`src/rtl/serial_subtractor_16bit.sv`:
```
// Bit-serial 16-bit subtractor: Diff = A - B - Bin, one bit per cycle, LSB first.
// Optional Z/N/V flag logic is built only when SUB_FLAGS_EN is defined.
module serial_subtractor_16bit (
    input  logic        clk,
    input  logic        rst_n,
    input  logic        start,
    input  logic [15:0] A,
    input  logic [15:0] B,
    input  logic        Bin,
    output logic [15:0] Diff,
    output logic        Bout,
    output logic        busy,
    output logic        done,
    output logic        Z,
    output logic        N,
    output logic        V
);

    // state | meaning
    // IDLE  | waiting for start; operands captured on acceptance
    // RUN   | 16 full-subtractor bit-steps, LSB first
    // DONE  | one-cycle completion pulse, results valid
    typedef enum logic [1:0] {IDLE, RUN, DONE} state_t;

    state_t      state, state_nxt;
    logic [15:0] a_sr, b_sr, res, res_nxt;
    logic        br, br_nxt, d;
    logic [3:0]  cnt;
    logic        last;
    logic        accept;

    assign accept  = (state == IDLE) && start;
    assign last    = (cnt == 4'd15);
    assign d       = a_sr[0] ^ b_sr[0] ^ br;
    assign br_nxt  = (~a_sr[0] & b_sr[0]) | (~(a_sr[0] ^ b_sr[0]) & br);
    assign res_nxt = {d, res[15:1]};

    always_ff @(posedge clk or negedge rst_n) begin
        if (!rst_n) state <= IDLE;
        else        state <= state_nxt;
    end

    always_comb begin
        state_nxt = state;
        busy      = 1'b0;
        done      = 1'b0;
        case (state)
            IDLE: if (start) state_nxt = RUN;
            RUN: begin
                busy = 1'b1;
                if (last) state_nxt = DONE;
            end
            DONE: begin
                done      = 1'b1;
                state_nxt = IDLE;
            end
            default: state_nxt = IDLE;
        endcase
    end

    always_ff @(posedge clk or negedge rst_n) begin
        if (!rst_n) begin
            a_sr <= '0;
            b_sr <= '0;
            res  <= '0;
            br   <= 1'b0;
            cnt  <= '0;
            Diff <= '0;
            Bout <= 1'b0;
        end else if (accept) begin
            a_sr <= A;
            b_sr <= B;
            br   <= Bin;
            res  <= '0;
            cnt  <= '0;
        end else if (state == RUN) begin
            a_sr <= {1'b0, a_sr[15:1]};
            b_sr <= {1'b0, b_sr[15:1]};
            br   <= br_nxt;
            res  <= res_nxt;
            cnt  <= cnt + 4'd1;
            if (last) begin
                Diff <= res_nxt;
                Bout <= br_nxt;
            end
        end
    end

`ifdef SUB_FLAGS_EN
    // Operand sign bits are shifted out during RUN, so keep them for V.
    logic a_msb, b_msb;

    always_ff @(posedge clk or negedge rst_n) begin
        if (!rst_n) begin
            a_msb <= 1'b0;
            b_msb <= 1'b0;
            Z     <= 1'b0;
            N     <= 1'b0;
            V     <= 1'b0;
        end else if (accept) begin
            a_msb <= A[15];
            b_msb <= B[15];
        end else if ((state == RUN) && last) begin
            Z <= (res_nxt == 16'h0000);
            N <= res_nxt[15];
            V <= (a_msb != b_msb) && (res_nxt[15] != a_msb);
        end
    end
`else
    assign Z = 1'b0;
    assign N = 1'b0;
    assign V = 1'b0;
`endif

endmodule

```
`config.mk`:
```
export PLATFORM = asap7
export DESIGN_NAME = serial_subtractor_16bit
export DESIGN_NICKNAME = d
export VERILOG_FILES = /design/src/rtl/serial_subtractor_16bit.sv
export SDC_FILE = /design/constraint.sdc
export NUM_CORES = 1
export LEC_CHECK = 0
export ABC_AREA = 1
export ABC_CLOCK_PERIOD_IN_PS = 840
export BUFFER_PORTS_ARGS = -buffer_cell BUFx2_ASAP7_75t_R
export CORE_UTILIZATION = 45
export CORNER = WC
export CTS_BUF_LIST = BUFx4_ASAP7_75t_R
export DETAILED_ROUTE_END_ITERATION = 6
export PLACE_DENSITY = 0.66
export REMOVE_ABC_BUFFERS = 1
export SYNTH_ARGS = -nofsm -noshare
export SYNTH_HDL_FRONTEND = slang
export SYNTH_SLANG_ARGS = --single-unit
```
`constraint.sdc`:
```
# times in ps, capacitances in fF
create_clock -name clk -period 840 [get_ports clk]
set_input_delay 42 -clock clk [delete_from_list [all_inputs] [get_ports clk]]
set_output_delay 42 -clock clk [all_outputs]
set_load 5 [all_outputs]
```
[After elaboration in Yosys (flattened, before gate mapping)]
Index checks and enable logic that the tools add are counted.
Cells by class
  reductions and logical operators: 5
  bitwise logic cells: 8
  add/sub/neg operators: 1
  equal/unequal tests: 5
  mux-type cells: 15
Operators with widths (count)
  16-bit 2-to-1 mux: 6
  4-bit 2-to-1 mux: 2
  4-bit by 1-bit adder with 4-bit output, second input constant: 1
  4-bit equality test, second input constant: 1
  1-bit 2-to-1 mux: 4
  2-bit 2-to-1 mux: 2
  2-bit != test, second input constant: 2
  2-bit case mux with 2 select lines: 1
  1-bit inverter: 3
  3-bit AND reduction: 1
  1-bit AND: 2
  2-bit by 1-bit equality test with 1-bit output, second input constant: 1
  2-bit equality test, second input constant: 1
  2-bit logical NOT: 1
  2-bit AND reduction: 1
  2-bit nonzero test: 1
  1-bit bitwise XOR: 2
  1-bit logical AND: 1
  1-bit OR: 1
Storage, ports and cells
  output and inout bits: 22
  bits of input ports: 36
  word-level logic and storage cells: 42
  register bits after elaboration: 72

[Depth between registers and ports, before layout]
  depth after elaboration: 6
  depth in mapped cells: 7
  mapped depth without buffers: 5

[Least setup slack after synthesis]
Ideal clock, no wire load.
  path type: reg2reg
  start point: register cnt[0]
  end point: register Bout
  cell stages (with the launch flop): 6
  library setup time: 39.5 ps
  buffers on the path: 1
  required time: 800.5 ps
  period minus slack after synthesis: 355.8 ps
  path slack: 484.2 ps
  arrival time: 316.2 ps
  path through: DFFASRHQNx1 NOR2x1 NAND2x2 BUFx3 OAI21x1 OAI21x1
Between the ends
  longest elaborated chain between the ends: 2
RTL lines
  start: declaration: line 28  | logic [3:0] cnt;
  start signal: assignment: line 81  | cnt <= cnt + 4'd1;
  4-bit equality test: line 33  | assign last = (cnt == 4'd15);
  3-bit AND reduction (no line)
  end signal: assignment: line 84  | Bout <= br_nxt;
  end: declaration: line 11  | output logic Bout,
Every way passes these cells.
A chain may end at the register's enable or synchronous reset.

[Worst setup path in the final report]
  start point: register state[0]
  end point: register Diff[9]
Between the ends
  longest elaborated chain between the ends: 4
  elaborated cells between the ends (all ways): 5
  classes of those cells: eq/ne (1); bitwise (1); reduce/logical (3)
RTL lines
  start: declaration: line 25  | state_t state, state_nxt;
  start signal: assignment: line 40  | else state <= state_nxt;
  2-bit logical NOT: line 32  | assign accept = (state == IDLE) && start;
  1-bit logical AND: line 32
  1-bit inverter (no line)
  3-bit AND reduction (no line) *
  end signal: assignment: line 83  | Diff <= res_nxt;
  end: declaration: line 10  | output logic [15:0] Diff,
Mark *: on every way between the ends. The rest lies on a longest branch, timed or not.

==> metrics.md <==
| Metric | Value |
|---|---|
| TritonCTS clock tree | built |
| TritonRoute pass-1 iters | 3 |
| Fin worst setup slack | between 300 and 400 ps |
| Core ar. | roughly 120 sq um |
| Clock skew | 6.365 ps |
| Final Cycle Share | between 60 and 70% |
| RSZ-0062 raised after global routing | false |
| Synth Flop Type | DFFASRHQNx1 |
| Row cnt | 40 |
| Grt ovf | 0 |
| Worst Hold End | b_sr[0] |
| Vias per cell | approximately 5.6 |
| DP Worst Slack | between 300 and 400 ps |
| Crit-path cells | INVx3 -> NAND2x2 -> BUFx2 -> OAI21x1 -> OAI21x1 |
| # IOs | 58 |
| Dpl cells | 565 |
| I/O Buffers | 54 |
| Cell taking the most area after synthesis | DFFASRHQNx1 |
| Bufs on Longest Clock Path | 2 |
| Antenna fix cells | 0 |
| ANT nets after route | 0 |
| P per Cell Area | a little over 6000 nW/um^2 |
| Syn Area/Cell | about 0.15 sq um |
| R2r setup slk | about 300 ps |
| Ys async rst share | 100.0% |
| CP Launch Type | flip-flop |
| Endpoints failing setup | 0 |
| First-pass GRT wire length | 1557 um |
| H-Tree Depth | 3 |
| Die H | between 10 and 15 um |
| Reg2reg end | Diff[9] |
| R2R depth | 5 |
| Critical path class | reg2reg |
| Hold Crit Depth | 4 |
| Max FO, Critical Path | 26 |
| Worst Max-Slew Pin Slew | approximately 240 ps |
| Fin crit period | 539.8 ps |
| Post-Synthesis Cells | around 380 |
| Clk Latency, worst-skew pair | 90 ps |
| R2R Path Start | state[0] |
| Post-CTS Resized | 0 |
| Arrival @ worst endpoint | 596 ps |
| Final std cells w/o fill | approximately 620 |
| Final Hold Viols | 0 |
| Routed length per placed instance | about 1.5 um |
| Initial DRC count | 73 |
| Via Count | 3500 |
| Crit. Startpoint | state[0] |
| Most used cell, CP | OAI21x1 |
| Synth top area share | 48.60% |
| Commonest non-fill, non-tap cell in the layout | BUFx2 |
| Register area share after synthesis | between 40% and 50% |
| Synth cell types | 26 |
| Worst slew margin | around 26% |
| CP delay by family, top | buffers and inverters |
| Largest net degree at the start of global routing | 34 |
| Fmax | roughly 1900 MHz |
| P&R area growth vs syn | 21.83% |
| CTS Root Cell | BUFx4 |
| Worst path max stage delay | 156 ps |
| Die Wd | about 13 um |
| Tightest Hold Check Type | in2reg |
| Inserted Clock Buffers | 9 |
| Vias in the first global route | approximately 3500 |
| Post-CTS setup buffers | 0 |
| Crit path buffers/inverters | 2 |
| Synthesized area | approximately 55 sq um |
| Final Max Tran Viols | 0 |
| GP Congestion | roughly 0.53 |
| Max_cap viols | 0 |
| DR DRC count | 0 |
| Critical Path Sink Type | flip-flop |
| Final hold slack | 2.757 ps |
| Die ar. | ~170 sq um |
| Ys Warns | 1 |
| Slowest cell on the critical path | DFFASRHQNx1 |
| Starting Density | a little under half |
| Gr usage total | under 10% |
| Hold Crit Start | B[0] |
| Clock sink count | 71 |
| Total wire length | roughly 920 um |
| Worst VDD drop | between 0.003 and 0.004 V |
| HPWL Detailed | a little over 600 um |
| Leak | around 570 nW |
| Worst Path Required | approximately 900 ps |
| Fin Setup TNS | 0 ps |
| #FFs+latches synth | between 70 and 80 |
| Most frequent cells in the layout | BUFx2, NOR2x1, DFFASRHQNx1, TIEHIx1, OAI21x1 |
| Largest cells by area after synthesis | DFFASRHQNx1, OAI21x1, NOR2x1 |
| Fin nets | 573 |
| Clock transition at path regs | 34 ps |
| Status | completed |
| Share of post-route cells with drive strength above 1 | between 20% and 30% |
==> timing repair <==
action,in CTS,in global routing
hold buffers,38,2
endpoints found under the setup margin,0,0
endpoints found under the hold margin,71,2
==> report_power, final <==
group | total [mW] | internal [mW] | switching (mW)
Clock | 0.0456 | 0.0185 | 0.0271
Combinational | 0.204 | 0.0734 | 0.130
Sequential | 0.158 | 0.129 | 0.0291
Total | 0.408 | 0.221 | 0.186
==> cells in the mapped netlist, types with 2 or more instances <==
master	n
NAND2x1	38
OAI21x1	64
DFFASRHQNx1	71
AOI21x1	5
BUFx2	14
BUFx3	5
OAI22x1	18
BUFx6f	4
NAND2x2	2
NOR2x1	84
OR2x2	2
INVx1	53
NOR3x1	4
==> sequential cells by signal, summed over array words and instances (netlist names) <==
name and cells:
res 15, a_sr 16, Diff 16, Bout 1, cnt 4, b_sr 16, br 1, state 2
==> final cells by class <==
type	instances	area (sq um)
fill	659	51.51
sequential	71	26.91
multi-input combinational	224	23.68
timing repair buffer	100	7.348
tie	74	3.237
inverter	56	2.552
tap	80	2.333
clock buffer	10	1.021
clock inverter	6	0.3791
==> per-stage QoR <==
stage | instance area (sq um) | power, mW | utilization (%)
2_1_floorplan | 56.37 | 0.3348 | -
3_3_place_gp | 63.15 | 0.3620 | 53.08
3_5_place_dp | 63.15 | 0.3639 | 53.08
4_1_cts | 67.32 | 0.4114 | 56.58
5_1_grt | 67.46 | 0.4266 | 56.70
6_report | 67.46 | 0.4079 | 56.70
==> worst max-delay path by stage <==
stage	end	slack, ps	cells after the start
6_report	Diff[9]	300	5
4_1_cts	Diff[9]	298	5
2_1_floorplan	a_sr[0]	62	4
3_5_place_dp	Diff[9]	304	5
5_1_grt	Diff[9]	276	5
3_3_place_gp	Diff[7]	309	5
==> layer usage <==
metal,wire length [um],up-vias,track usage [%]
M4,69,40,2.203
M7,0,-,0
M5,32,0,2.691
M2,365,1910,16.21
M3,451,145,13.83
M6,0,0,0
M1,-,1405,-
==> tightest hold or removal path, cell delays in order <==
cell and delay [ps]:
BUFx2 23, BUFx2 28, AOI21x1 15, NAND2x1 12
==> logic make-up after synthesis <==
logic type / Yosys count / synth area share, %
and+or+nand+nor: 133 / 22.35
other: 2 / 0.1580
buffers and inverters: 80 / 8.478
AOI/OAI and AO/OA: 88 / 19.46
DFF: 71 / 48.60
adders and majority gates: 1 / 0.3686
xor gates and xnor gates: 2 / 0.5793
Power figures use the tool's default switching activity.
